**config.mk**
```make
export PLATFORM = asap7
export DESIGN_NAME = wb_arbiter
export DESIGN_NICKNAME = d
export VERILOG_FILES = /design/src/rtl/wb_arbiter.sv
export SDC_FILE = /design/constraint.sdc
export NUM_CORES = 1
export LEC_CHECK = 0
export ABC_AREA = 1
export BUFFER_PORTS_ARGS = -buffer_cell BUFx2_ASAP7_75t_R
export CORE_MARGIN = 1
export CORE_UTILIZATION = 41
export CORNER = BC
export CTS_CLUSTER_SIZE = 20
export DETAILED_ROUTE_END_ITERATION = 8
export GPL_TIMING_DRIVEN = 0
export PLACE_DENSITY_LB_ADDON = 0.15
export SLEW_MARGIN = 30
export SYNTH_ARGS = -nofsm -noshare
export SYNTH_HDL_FRONTEND = slang
export SYNTH_SLANG_ARGS = --single-unit
```
**constraint.sdc**
```tcl
# times in ps, capacitances in fF
create_clock -name clk_i -period 420 [get_ports clk_i]
set_clock_uncertainty 10 [all_clocks]
set_input_delay 84 -clock clk_i [delete_from_list [all_inputs] [get_ports clk_i]]
set_output_delay 84 -clock clk_i [all_outputs]
set_load 0.5 [all_outputs]
```
**src/rtl/wb_arbiter.sv**
```systemverilog
// wb_arbiter: write-back arbiter from NPORT execute-unit result ports into one registered ROB write-back slot.
//   Config macro WB_ARB_ROUNDROBIN_EN: defined -> round-robin from a rotating pointer; undefined -> fixed priority (lowest index wins).
//   Ports: clk_i, arstn_i (async active-low), flush_i;
//          in_valid_i/in_ready_o [NPORT], in_data_i/in_csrdata_i [NPORT*XLEN], in_itag_i [NPORT*ITAG_W];
//          rob_valid_o/rob_ready_i, rob_data_o/rob_csrdata_o [XLEN], rob_itag_o [ITAG_W], rob_src_o [SRC_W].
module wb_arbiter #(
  parameter int NPORT  = 2,
  parameter int XLEN   = 64,
  parameter int ITAG_W = 8,
  parameter int SRC_W  = $clog2(NPORT)
) (
  input  logic                    clk_i,
  input  logic                    arstn_i,
  input  logic                    flush_i,
  input  logic [NPORT-1:0]        in_valid_i,
  output logic [NPORT-1:0]        in_ready_o,
  input  logic [NPORT*XLEN-1:0]   in_data_i,
  input  logic [NPORT*XLEN-1:0]   in_csrdata_i,
  input  logic [NPORT*ITAG_W-1:0] in_itag_i,
  output logic                    rob_valid_o,
  input  logic                    rob_ready_i,
  output logic [XLEN-1:0]         rob_data_o,
  output logic [XLEN-1:0]         rob_csrdata_o,
  output logic [ITAG_W-1:0]       rob_itag_o,
  output logic [SRC_W-1:0]        rob_src_o
);
  logic              r_valid;
  logic [XLEN-1:0]   r_data, r_csrdata;
  logic [ITAG_W-1:0] r_itag;
  logic [SRC_W-1:0]  r_src;
  logic              w_take, w_any;
  logic [SRC_W-1:0]  w_base, w_sel;
  logic [SRC_W:0]    w_k;
  // Transfers are also blocked while reset is held so no port sees a handshake that the reset then discards.
  assign w_take     = (!r_valid | rob_ready_i) & !flush_i & arstn_i;
  assign in_ready_o = (w_any & w_take) ? (NPORT'(1) << w_sel) : '0;
`ifdef WB_ARB_ROUNDROBIN_EN
  logic [SRC_W-1:0] r_ptr;
  // Explicit wrap so non-power-of-two NPORT returns to port 0.
  always_ff @(posedge clk_i or negedge arstn_i)
    if (!arstn_i) r_ptr <= '0;
    else if (w_any & w_take) r_ptr <= (w_sel == SRC_W'(NPORT-1)) ? '0 : w_sel + 1'b1;
  assign w_base = r_ptr;
`else
  assign w_base = '0;
`endif
  // Scan from farthest to nearest relative to w_base; the last hit is the closest valid port.
  always_comb begin
    w_sel = '0;
    w_any = 1'b0;
    w_k   = '0;
    for (int i = NPORT-1; i >= 0; i--) begin
      w_k = {1'b0, w_base} + (SRC_W+1)'(i);
      w_k = (w_k >= (SRC_W+1)'(NPORT)) ? w_k - (SRC_W+1)'(NPORT) : w_k;
      if (in_valid_i[w_k[SRC_W-1:0]]) begin
        w_sel = w_k[SRC_W-1:0];
        w_any = 1'b1;
      end
    end
  end
  always_ff @(posedge clk_i or negedge arstn_i)
    if (!arstn_i) begin
      r_valid   <= 1'b0;
      r_data    <= '0;
      r_csrdata <= '0;
      r_itag    <= '0;
      r_src     <= '0;
    end else if (flush_i) begin
      r_valid <= 1'b0;
    end else if (w_take) begin
      r_valid <= w_any;
      if (w_any) begin
        r_data    <= in_data_i[w_sel*XLEN +: XLEN];
        r_csrdata <= in_csrdata_i[w_sel*XLEN +: XLEN];
        r_itag    <= in_itag_i[w_sel*ITAG_W +: ITAG_W];
        r_src     <= w_sel;
      end
    end
  assign rob_valid_o   = r_valid;
  assign rob_data_o    = r_data;
  assign rob_csrdata_o = r_csrdata;
  assign rob_itag_o    = r_itag;
  assign rob_src_o     = r_src;
endmodule

```
# [After elaboration in Yosys (flattened, before gate mapping)]
# Cells that the tools add are included.
[op_classes] shift=4 n_mux=6 n_bitwise=5 n_reduce_logical=4
[op_table] op="$shiftx 128x8->64" n=2
[op_table] op="$shiftx 16x5->8" n=1
[op_table] op="$mux 1" n=5
[op_table] op="$and 1x1->1" n=3
[op_table] op="$reduce_and 3->1" n=1
[op_table] op="$logic_not 1->1" n=2
[op_table] op="$mux 2" n=1
[op_table] op="$reduce_bool 2->1" n=1
[op_table] op="$shl 1x1->2 const A" n=1
[op_table] op="$not 1->1" n=1
[op_table] op="$or 1x1->1" n=1
[word_totals] ff_bits=138 output_inout_bits=140 elab_cells=24

# [Logic depth before layout (Yosys ltp)]
# Gate-level depths: netlist of the first run.
[logic_depth] ltp_word=6 mapped_depth=8

# [Worst setup path after synthesis of the first run]
# Ideal clock, no wire load.
[synth_path] kind="input-to-output" startpoint="in in_valid_i[0]" endpoint="out in_ready_o[1]" arrival_ps=181.9 path_slack_ps=144.1 path_stages=6 path_buffers=3 path_cell_list="BUFx3 > BUFx3 > BUFx4f > NOR2x1 > NAND3x1 > INVx1"
[synth_via] elab_chain_cells=3
[synth_rtl] item="start, declared" line_no="15" text="input logic [NPORT-1:0] in_valid_i,"
[synth_rtl] item="$mux 1" line_no="55" text="if (in_valid_i[w_k[SRC_W-1:0]]) begin"
[synth_rtl] item="$shl 1x1->2 / $and 1x1->1 (equally long branches)" line_no="36" text="assign in_ready_o = (w_any & w_take) ? (NPORT'(1) << w_sel) : '0;"
[synth_rtl] item="$mux 2 *" line_no="36"
[synth_rtl] item="end, declared" line_no="16" text="output logic [NPORT-1:0] in_ready_o,"
# Every way passes the cells marked *; elsewhere a longest branch is shown, timed or not.

# [Worst setup path in the final report of the first run]
[layout_path] startpoint="in arstn_i" endpoint="out in_ready_o[0]"
[layout_via] elab_chain_cells=3
[layout_rtl] item="start, declared" line_no="13" text="input logic arstn_i,"
[layout_rtl] item="$and 1x1->1" line_no="35" text="assign w_take = (!r_valid | rob_ready_i) & !flush_i & arstn_i;"
[layout_rtl] item="$and 1x1->1" line_no="36"
[layout_rtl] item="$mux 2" line_no="36"
# No other way between the ends.

==> metrics.md, run 1 <==
| Metric | Value |
|---|---|
| Place WS | 69.88 ps |
| Critical path capture point type | output port |
| Io pins | 418 |
| Outcome | completed |
| Max-slew violation count | 0 |
| First-pass iteration count of the detailed router | 4 |
| Initial Util | 41.60% |
| Root Driver | BUFx4 |
| IO buf count | 416 |
| Upper clock frequency limit | 2737 MHz |
| Fin crit share | 86.99% |
| First-pass GRT wire length | 6609 um |
| Synth area leaders | DFFASRHQNx1, NAND2x1, OAI21x1 |
| Vias in the first global route | 12.12k |
| Number of inserted diodes | 0 |
| Chip height | 21.66 um |
| Final setup margin | 54.65 ps |
| Vias per cell | 6.475 |
| GRT Overall Usage | 11.11% |
| Placed Area | 200.0 sq um |
| Final setup TNS | 0 ps |
| Reg2reg path depth | 7 |
| Layout Utilization | 53.75% |
| Kind of critical path | in2out |
| Via count | 12.62k |
| RSZ-0062 raised after global routing | no |
| DR WL/cell | 2.198 um |
| Worst R2R End | rob_data_o[30] |
| Maximum vdd ir drop | 0.002754 V |
| CTS H-tree lvls | 4 |
| CORE AREA | 381.1 sq um |
| Crit path required time | 326 ps |
| Area grow syn2layout | 29.20% |
| Cell count after synthesis | 1,218 |
| Reg2Reg Launch Point | rob_valid_o |
| Pin count of the biggest net entering global routing | 54 |
| Max-cap violations | 0 |
| Yosys top cell area share | 33.00% |
| Kind of start point of the critical path | input pin |
| Hold_buf cts | 0 |
| Cts repair resizes | 0 |
| Register area share after synthesis | 33.00% |
| CP arrival | 271 ps |
| Max Fanout on Critical Path | 43 |
| CTS clk-pin slew, worst paths | 13 ps |
| Maximum root-to-sink buffer count | 2 |
| Clock tree from TritonCTS | done |
| Pleak | 105.5 nW |
| Count of endpoints failing hold in the final timing report | 0 |
| Total setup buffers inserted after CTS | 0 |
| Hpwl dp | 3356 um |
| DR iter-0 viols | 281 |
| Clk Latency, worst-skew pair | 62 ps |
| CTS buffer count | 17 |
| Die Area | 469.3 sq um |
| Die width | 21.66 um |
| Fin crit period | 365.3 ps |
| Yosys reg bits | 138 |
| Synth unique cells | 16 |
| Hold Crit Class | in2async |
| Avg Inst Size Synth | 0.1302 sq um |
| Design area | 204.8 sq um |
| Post-DRT Antenna Nets | 0 |
| GRT Residual Overflow | 0 |
| Mapped cell area | 158.5 sq um |
| Power Total | 1.728 mW |
| Layout fillers | 2,196 |
| RePlAce Congestion | 0.5667 |
| Routed WL | 4283 um |
| Final setup fails | 0 |
| Post-synth top area cell | DFFASRHQNx1 |
| Worst-margin pin slew | 81.76 ps |
| Final net count | 2,071 |
| Site Rows | 72 |
| R2R Setup Slk | 221 ps |
| Share of cells above drive strength 1 | 31.02% |
| Slew headroom | 74.45% |
| DRC | 0 |
| Power Density | 8436 nW/um^2 |
| Yosys Warn Count | 1 |
| Num Clock Sinks | 138 |
==> synthesized netlist by cell type <==
| cell | n |
|---|---|
| TIEHIx1 | 1 |
| BUFx2 | 56 |
| BUFx6f | 8 |
| BUFx4f | 4 |
| NAND2x2 | 1 |
| BUFx4 | 8 |
| INVx2 | 2 |
| BUFx3 | 30 |
| NOR2x1 | 5 |
| OAI21x1 | 274 |
| DFFASRHQNx1 | 138 |
| NOR2x2 | 1 |
| NOR3x1 | 1 |
| INVx1 | 142 |
| NAND3x1 | 137 |
| NAND2x1 | 410 |
==> sequential cells by signal, indices dropped and copies added (netlist names) <==
signal / cells
rob_src_o: 1
rob_csrdata_o: 64
rob_itag_o: 8
rob_valid_o: 1
rob_data_o: 64
==> cells in the final DEF, fill, tap and decap left out, drive strengths merged <==
master     netlist  final
BUF            106    547
DFFASRHQN      138    138
INV            144    153
NAND2          411    411
NAND3          137    137
NOR2             6      6
NOR3             1      1
OAI21          274    274
TIEHI            1    138
==> worst max-delay path by stage <==
stage                  startpoint       endpoint  slack, ps
floorplan           in_valid_i[0]  in_ready_o[1]        144
global placement          arstn_i  in_ready_o[0]        -88
detailed placement        arstn_i  in_ready_o[0]         70
CTS                       arstn_i  in_ready_o[0]         72
global route              arstn_i  in_ready_o[0]         51
finish                    arstn_i  in_ready_o[0]         55
==> kinds of logic after synthesis <==
| family | synth area share (%) |
|---|---|
| other | 0.02759 |
| AND/OR/NAND/NOR | 37.05 |
| flip-flops | 33.00 |
| buffers and inverters | 9.767 |
| AO/OA/AOI/OAI | 20.16 |
==> critical path, stage by stage <==
cell,delay [ps]
BUFx4,25
BUFx16f,22
INVx1,19
NOR2x1,18
NAND2x2,17
BUFx2,31
NOR2x1,11
BUFx2,15
==> layout make-up <==
cell class,instances,area [sq um],share of cell area [%]
Buffer,106,9.156,4.470
Clock buffer,22,3.995,1.950
Clock inverter,9,0.7873,0.3844
Inverter,144,6.328,3.089
Multi-Input combinational cell,829,90.69,44.28
Sequential cell,138,52.31,25.54
Tap cell,144,4.199,2.050
Tie cell,138,6.036,2.947
Timing Repair Buffer,419,31.32,15.29
==> layer usage <==
| layer | vias up | wire (um) | GRT usage, % |
|---|---|---|---|
| M5 | 2 | 253 | 4.228 |
| M2 | 6722 | 1601 | 24.77 |
| M4 | 260 | 462 | 4.855 |
| M6 | 0 | 0 | 0 |
| M7 | - | 0 | 0 |
| M3 | 798 | 1964 | 20.89 |
| M1 | 4837 | - | - |
==> power breakdown <==
| group | internal [mW] | switching (mW) | total, mW |
|---|---|---|---|
| clock network | 0.274 | 0.214 | 0.488 |
| logic | 0.283 | 0.398 | 0.681 |
| registers | 0.531 | 0.0284 | 0.560 |
==> stage by stage <==
stage               std cells  hold slack [ps]
floorplan                1355            27.00
global placement         1915            28.22
detailed placement       1918            28.42
CTS                      1949            8.900
global route             1949            7.565
finish                   1949            12.92
(Power assumes the default switching activity.)
==> inputs of run 2 (changes only) <==
--- a/config.mk
+++ b/config.mk
@@ -13,7 +13,7 @@
 export CTS_CLUSTER_SIZE = 20
 export DETAILED_ROUTE_END_ITERATION = 8
 export GPL_TIMING_DRIVEN = 0
-export PLACE_DENSITY_LB_ADDON = 0.15
+export PLACE_DENSITY = 0.81
 export SLEW_MARGIN = 30
 export SYNTH_ARGS = -nofsm -noshare
 export SYNTH_HDL_FRONTEND = slang
==> constraint.sdc (replaced) <==
# times in ps, capacitances in fF
create_clock -name clk_i -period 295 [get_ports clk_i]
set_clock_uncertainty 10 [all_clocks]
set_input_delay 59 -clock clk_i [delete_from_list [all_inputs] [get_ports clk_i]]
set_output_delay 59 -clock clk_i [all_outputs]
set_load 0.5 [all_outputs]
==> run 2 against run 1 <==
Worst setup slack lost 42 ps. Design area is essentially flat. Clock-buffer cell count grew 4. Cell count shrank 0.21%. Clock power grew 46%. Non-clock buffer count is the same. Via count grew 0.90%. Critical endpoint is now in_ready_o[1]. Sequential power grew 43%.
==> metrics.md, run 2 (same netlist as run 1, synthesis figures left out) <==
| Metric | Value |
|---|---|
| Outcome | completed |
| Final setup margin | 13.11 ps (-41.55 ps) |
| Area taken by flip-flops and latches | 52.31 sq um (unchanged) |
| Fin crit share | 95.56% |
| R2R Setup Slk | 75 ps (-146 ps) |
| Maximum root-to-sink buffer count | 2 (unchanged) |
| Worst-margin pin slew | 136.0 ps (+54.27 ps) |
| DRC | 0 (unchanged) |
| Pin count of the biggest net entering global routing | 51 (-5.6%) |
| CP max stage cell | BUFx2 |
| GRT Residual Overflow | 0 (unchanged) |
| Max Fanout on Critical Path | 10 (-77%) |
| Clock tree from TritonCTS | done |
| Power Density | 12,130 nW/um^2 (+44%) |
| Non-filler cells, final | 1,945 (-0.21%) |
| Max-cap violations | 0 (unchanged) |
| Slew headroom | 57.49% (-17 points) |
| Area taken by multi-input logic gates | 90.69 sq um (unchanged) |
| DR WL/cell | 2.194 um (-0.15%) |
| Crit path required time | 226 ps (-100 ps) |
| Layout fillers | 1,982 (-9.7%) |
| Power Total | 2.483 mW (+44%) |
| Place WS | 7.408 ps (-62.48 ps) |
| CORE AREA | 381.1 sq um (unchanged) |
| Routed WL | 4268 um (-0.35%) |
| Final net count | 2,071 (unchanged) |
| CTS H-tree lvls | 4 (unchanged) |
| Critical path capture point type | output port |
| Critical Path, Cell by Cell | BUFx2, INVx1, BUFx2, BUFx2, NOR2x1, NAND3x1, INVx1, BUFx2 |
| Post-DRT Antenna Nets | 0 (unchanged) |
| Max stage delay on crit path | 37 ps (+6 ps) |
| Vias in the first global route | 12.46k (+2.8%) |
| Clk Latency, worst-skew pair | 62 ps (about the same) |
| Fin crit period | 281.9 ps |
| CP top delay family | buffers and inverters |
| RePlAce Congestion | 0.5912 (+4.3%) |
| Share of cells above drive strength 1 | 30.87% (-0.15 points) |
| Site Rows | 72 (unchanged) |
| RSZ-0062 raised after global routing | no |
| Initial Util | 41.60% (unchanged) |
| Dpl cells | 1,917 (-0.052%) |
| Kind of critical path | in2out |
| Via count | 12.73k (+0.90%) |
| Kind of start point of the critical path | input pin |
| CTS buffer count | 17 (unchanged) |
| Final setup fails | 0 (unchanged) |
| Die Area | 469.3 sq um (unchanged) |
| CTS clk-pin slew, worst paths | 12 ps (about the same) |
| Max-slew violation count | 0 (unchanged) |
| Root Driver | BUFx4 |
| Worst path bufs/invs | 6 (+1) |
| Total setup buffers inserted after CTS | 0 (unchanged) |
| Hold Crit Class | in2async |
| Die width | 21.66 um (unchanged) |
| Vias per cell | 6.547 (+1.1%) |
| Area grow syn2layout | 29.11% (about the same) |
| Chip height | 21.66 um (unchanged) |
| Io pins | 418 (unchanged) |
| Count of endpoints failing hold in the final timing report | 0 (unchanged) |
| Pleak | 105.4 nW (about the same) |
| Number of inserted diodes | 0 (unchanged) |
| Most frequent cells in the layout | BUFx2, NAND2x1, OAI21x1 |
| Upper clock frequency limit | 3547 MHz |
| Maximum vdd ir drop | 0.004395 V (+60%) |
| CP arrival | 213 ps (-58 ps) |
| Hpwl dp | 3443 um (+2.6%) |
| Commonest non-fill, non-tap cell in the layout | BUFx2 |
| Fin Hold WS | 8.747 ps (-4.178 ps) |
| First-pass iteration count of the detailed router | 3 (-1) |
| Num Clock Sinks | 138 (unchanged) |
| First-pass GRT wire length | 6583 um (-0.39%) |
| CP dominant cell by count | BUFx2 |
| GRT Overall Usage | 11.04% (-0.067 points) |
| DR iter-0 viols | 165 (-41%) |
| IO buf count | 416 (unchanged) |
[run 2: power by group]
| part | switching [mW] | internal, mW |
|---|---|---|
| clock network | 0.266 | 0.448 |
| registers | 0.0413 | 0.757 |
| logic | 0.569 | 0.401 |
| total | 0.876 | 1.61 |
[run 2: path summary, 6_finish.rpt]
check / start / to / depth (start not counted)
worst max-delay path: in_valid_i[1] / in_ready_o[1] / 8
max in group asynchronous: arstn_i / rob_data_o[57] / 4
worst max register to register: rob_valid_o / rob_csrdata_o[1] / 7
worst min register to register: rob_src_o / rob_src_o / 1
min in group clk_i: in_csrdata_i[38] / rob_csrdata_o[38] / 5
worst min-delay path: arstn_i / rob_csrdata_o[43] / 2
[run 2: layout make-up]
cell class              count  area share (%)
plain buffers             105           4.438
clock buffers              26           2.351
clock inverters             1         0.03562
inverters                 144           3.092
multi-input cells         829           44.31
flip-flops and latches    138           25.56
well taps                 144           2.052
tie cells                 138           2.949
repair buffers            420           15.22
[run 2: timing repair]
action / CTS / global route
resized for setup: 0 / 0
endpoints found under the hold margin: 9 / 0
setup endpoints to repair: 0 / 1
hold buffers: 2 / 0
[run 2: metal layers]
| layer | routed length, um | vias to the layer above | track usage, % |
|---|---|---|---|
| M6 | 0 | 0 | 0 |
| M1 | - | 4833 | - |
| M7 | 0 | - | 0 |
| M3 | 2005 | 867 | 21.52 |
| M4 | 486 | 328 | 4.699 |
| M5 | 352 | 2 | 5.655 |
| M2 | 1423 | 6703 | 22.52 |
[run 2: worst register-to-register path, stage delays in order, from the launching register on]
cell and delay, ps:
DFFASRHQNx1 49, NOR2x1 18, INVx2 12, NAND2x2 29, BUFx6f 25, BUFx2 34, OAI21x1 16, NAND2x1 11
[run 2: metrics by stage]
stage	area (sq um)	TNS [ps]	utilization, %
after floorplan	164.5	0	-
after global placement	199.0	-15150	52.23
after detailed placement	199.7	0	52.41
after CTS	204.7	0	53.73
after global routing	204.7	0	53.71
final	204.7	0	53.71
==> inputs of run 3 (changes only) <==
--- a/config.mk
+++ b/config.mk
@@ -13,7 +13,7 @@
 export CTS_CLUSTER_SIZE = 20
 export DETAILED_ROUTE_END_ITERATION = 8
 export GPL_TIMING_DRIVEN = 0
-export PLACE_DENSITY = 0.81
+export PLACE_DENSITY = 0.79
 export SLEW_MARGIN = 30
 export SYNTH_ARGS = -nofsm -noshare
 export SYNTH_HDL_FRONTEND = slang
==> constraint.sdc (replaced) <==
# times in ps, capacitances in fF
create_clock -name clk_i -period 300 [get_ports clk_i]
set_clock_uncertainty 10 [all_clocks]
set_input_delay 60 -clock clk_i [delete_from_list [all_inputs] [get_ports clk_i]]
set_output_delay 60 -clock clk_i [all_outputs]
set_load 0.5 [all_outputs]
==> run 3 against run 2 <==
Critical path depth is the same. Flip-flop and latch count is the same. Wire length grew 1.2%. Worst setup slack lost 1.2 ps. Utilization grew 0.24 points. Global-route usage is essentially flat. Sequential share of layout area shrank 0.12 points. Sequential power shrank 2%. Power shrank 0.21%. Design area grew 0.46%. Non-clock buffer count grew 4. Clock power grew 3.1%.
==> metrics.md, run 3 (same netlist as run 1, synthesis figures left out) <==
| Metric | Value |
|---|---|
| Reg2reg path depth | 7 (unchanged) |
| Initial Util | 41.60% (unchanged) |
| Routed WL | 4320 um (+1.2%) |
| Root Driver | BUFx4 |
| Maximum root-to-sink buffer count | 2 (unchanged) |
| Outcome | completed |
| R2R Setup Slk | 77 ps (+3 ps) |
| CP max stage cell | NAND2x2 |
| Max stage delay on crit path | 32 ps (-5 ps) |
| Commonest non-fill, non-tap cell in the layout | BUFx2 |
| Placed Area | 200.0 sq um (+0.16%) |
| Critical Path, Cell by Cell | BUFx4, BUFx16f, BUFx16f, INVx1, NOR2x1, NAND2x2, NOR2x1, BUFx2 |
| Number of inserted diodes | 0 (unchanged) |
| Hold Crit Class | in2async |
| Site Rows | 72 (unchanged) |
| Worst path bufs/invs | 5 (-1) |
| Final setup fails | 0 (unchanged) |
| Vias in the first global route | 12.38k (-0.67%) |
| Fin crit period | 288.1 ps |
| Fin Hold WS | 7.762 ps (-0.9850 ps) |
| CTS buffer count | 17 (unchanged) |
| Reg2Reg Launch Point | rob_valid_o |
| Pleak | 106.2 nW (+0.70%) |
| Area grow syn2layout | 29.70% |
| IO buf count | 416 (unchanged) |
| Max-slew violation count | 0 (unchanged) |
| Io pins | 418 (unchanged) |
| Die width | 21.66 um (unchanged) |
| Hpwl dp | 3450 um (+0.20%) |
| Kind of start point of the critical path | input pin |
| Setup crit start | arstn_i |
| First-pass GRT wire length | 6582 um (about the same) |
| Power Total | 2.478 mW (-0.21%) |
| Upper clock frequency limit | 3471 MHz |
| RSZ-0062 raised after global routing | no |
| Pin count of the biggest net entering global routing | 53 (+3.9%) |
| WL M3 | 2072 um (+3.3%) |
| CTS H-tree lvls | 4 (unchanged) |
| Count of endpoints failing hold in the final timing report | 0 (unchanged) |
| DR WL/cell | 2.211 um (+0.75%) |
| Power Density | 12,050 nW/um^2 (-0.66%) |
| DRC | 0 (unchanged) |
| Dpl cells | 1,918 (+0.052%) |
| CTS clk-pin slew, worst paths | 12 ps (about the same) |
| Share of cells above drive strength 1 | 31.22% (+0.34 points) |
| GRT Residual Overflow | 0 (unchanged) |
| Slew headroom | 65.88% (+8.4 points) |
| M2 wire length | 1472 um (+3.4%) |
| Cts repair resizes | 0 (unchanged) |
| Final setup margin | 11.86 ps (-1.243 ps) |
| Critical path destination | in_ready_o[0] |
| CORE AREA | 381.1 sq um (unchanged) |
| Worst-margin pin slew | 109.2 ps (-26.84 ps) |
| Crit path required time | 230 ps (+4 ps) |
| Maximum vdd ir drop | 0.004546 V (+3.4%) |
| Worst R2R End | rob_csrdata_o[4] |
| RePlAce Congestion | 0.5766 (-2.5%) |
| Kind of critical path | in2out |
| Final net count | 2,075 (+0.19%) |
| Max Fanout on Critical Path | 52 (+42) |
| DR iter-0 viols | 117 (-29%) |
| Layout Utilization | 53.96% (+0.24 points) |
| Design area | 205.6 sq um (+0.46%) |
| Fin crit share | 96.05% |
| GRT Overall Usage | 11.08% (+0.037 points) |
| M4 WL post-DR | 454 um (-6.6%) |
| Max-cap violations | 0 (unchanged) |
| Critical path capture point type | output port |
| First-pass iteration count of the detailed router | 5 (+2) |
| CP top delay family | buffers and inverters |
| Num Clock Sinks | 138 (unchanged) |
| Clk Latency, worst-skew pair | 63 ps (about the same) |
| Via count | 12.79k (+0.41%) |
| Critical path depth | 8 (unchanged) |
| Place WS | -3.444 ps (-10.85 ps) |
| Chip height | 21.66 um (unchanged) |
| CP arrival | 218 ps (+5 ps) |
| Most frequent cells in the layout | BUFx2, NAND2x1, OAI21x1 |
| Post-DRT Antenna Nets | 0 (unchanged) |
| Vias per cell | 6.543 (about the same) |
| Non-filler cells, final | 1,954 (+0.46%) |
| Total setup buffers inserted after CTS | 0 (unchanged) |
| Final setup TNS | 0 ps (unchanged) |
| Die Area | 469.3 sq um (unchanged) |
| Clock tree from TritonCTS | done |
-- run 3: worst register-to-register path, delay by kind of cell (launching register included) --
kind	cells	stage delay (ps)
buf+inv	3	74
simple gates	3	58
flops	1	50
compound gates	1	15
-- run 3: how the worst min path moves through the flow --
stage / to / slack [ps] / startpoint / depth (start not counted)
floorplan: rob_src_o / 27 / rob_src_o / 1
global placement: rob_src_o / 28 / rob_src_o / 1
detailed placement: rob_src_o / 28 / rob_src_o / 1
CTS: rob_csrdata_o[51] / 2 / arstn_i / 2
global route: rob_csrdata_o[41] / 3 / arstn_i / 3
finish: rob_csrdata_o[41] / 8 / arstn_i / 3
-- run 3: what timing repair did --
item / 4_1_cts / 5_1_grt
endpoints found under the setup margin: 1 / 0
hold buffers: 5 / 0
hold endpoints to repair: 5 / 0
-- run 3: cell type report --
| type | count | area (sq um) |
|---|---|---|
| Tie cell | 138 | 6.036 |
| Sequential cell | 138 | 52.31 |
| Inverter | 144 | 6.328 |
| Buffer | 105 | 9.083 |
| Timing Repair Buffer | 424 | 31.68 |
| Tap cell | 144 | 4.199 |
| Clock buffer | 24 | 4.607 |
| Multi-Input combinational cell | 829 | 90.69 |
| Fill cell | 2031 | 175.5 |
| Clock inverter | 8 | 0.6707 |
-- run 3: report_power, final --
part | total (mW) | switching [mW] | internal, mW
combinational | 0.958 | 0.561 | 0.397
clock | 0.736 | 0.297 | 0.439
sequential | 0.784 | 0.0405 | 0.744
total | 2.48 | 0.899 | 1.58
-- run 3: metal layers --
metal / track usage [%] / share of wire, % / vias up
M3: 21.98 / 48 / 833
M7: 0 / 0 / -
M4: 4.421 / 11 / 331
M6: 0 / 0 / 0
M1: - / - / 4846
M5: 5.213 / 7.4 / 2
M2: 22.82 / 34 / 6773
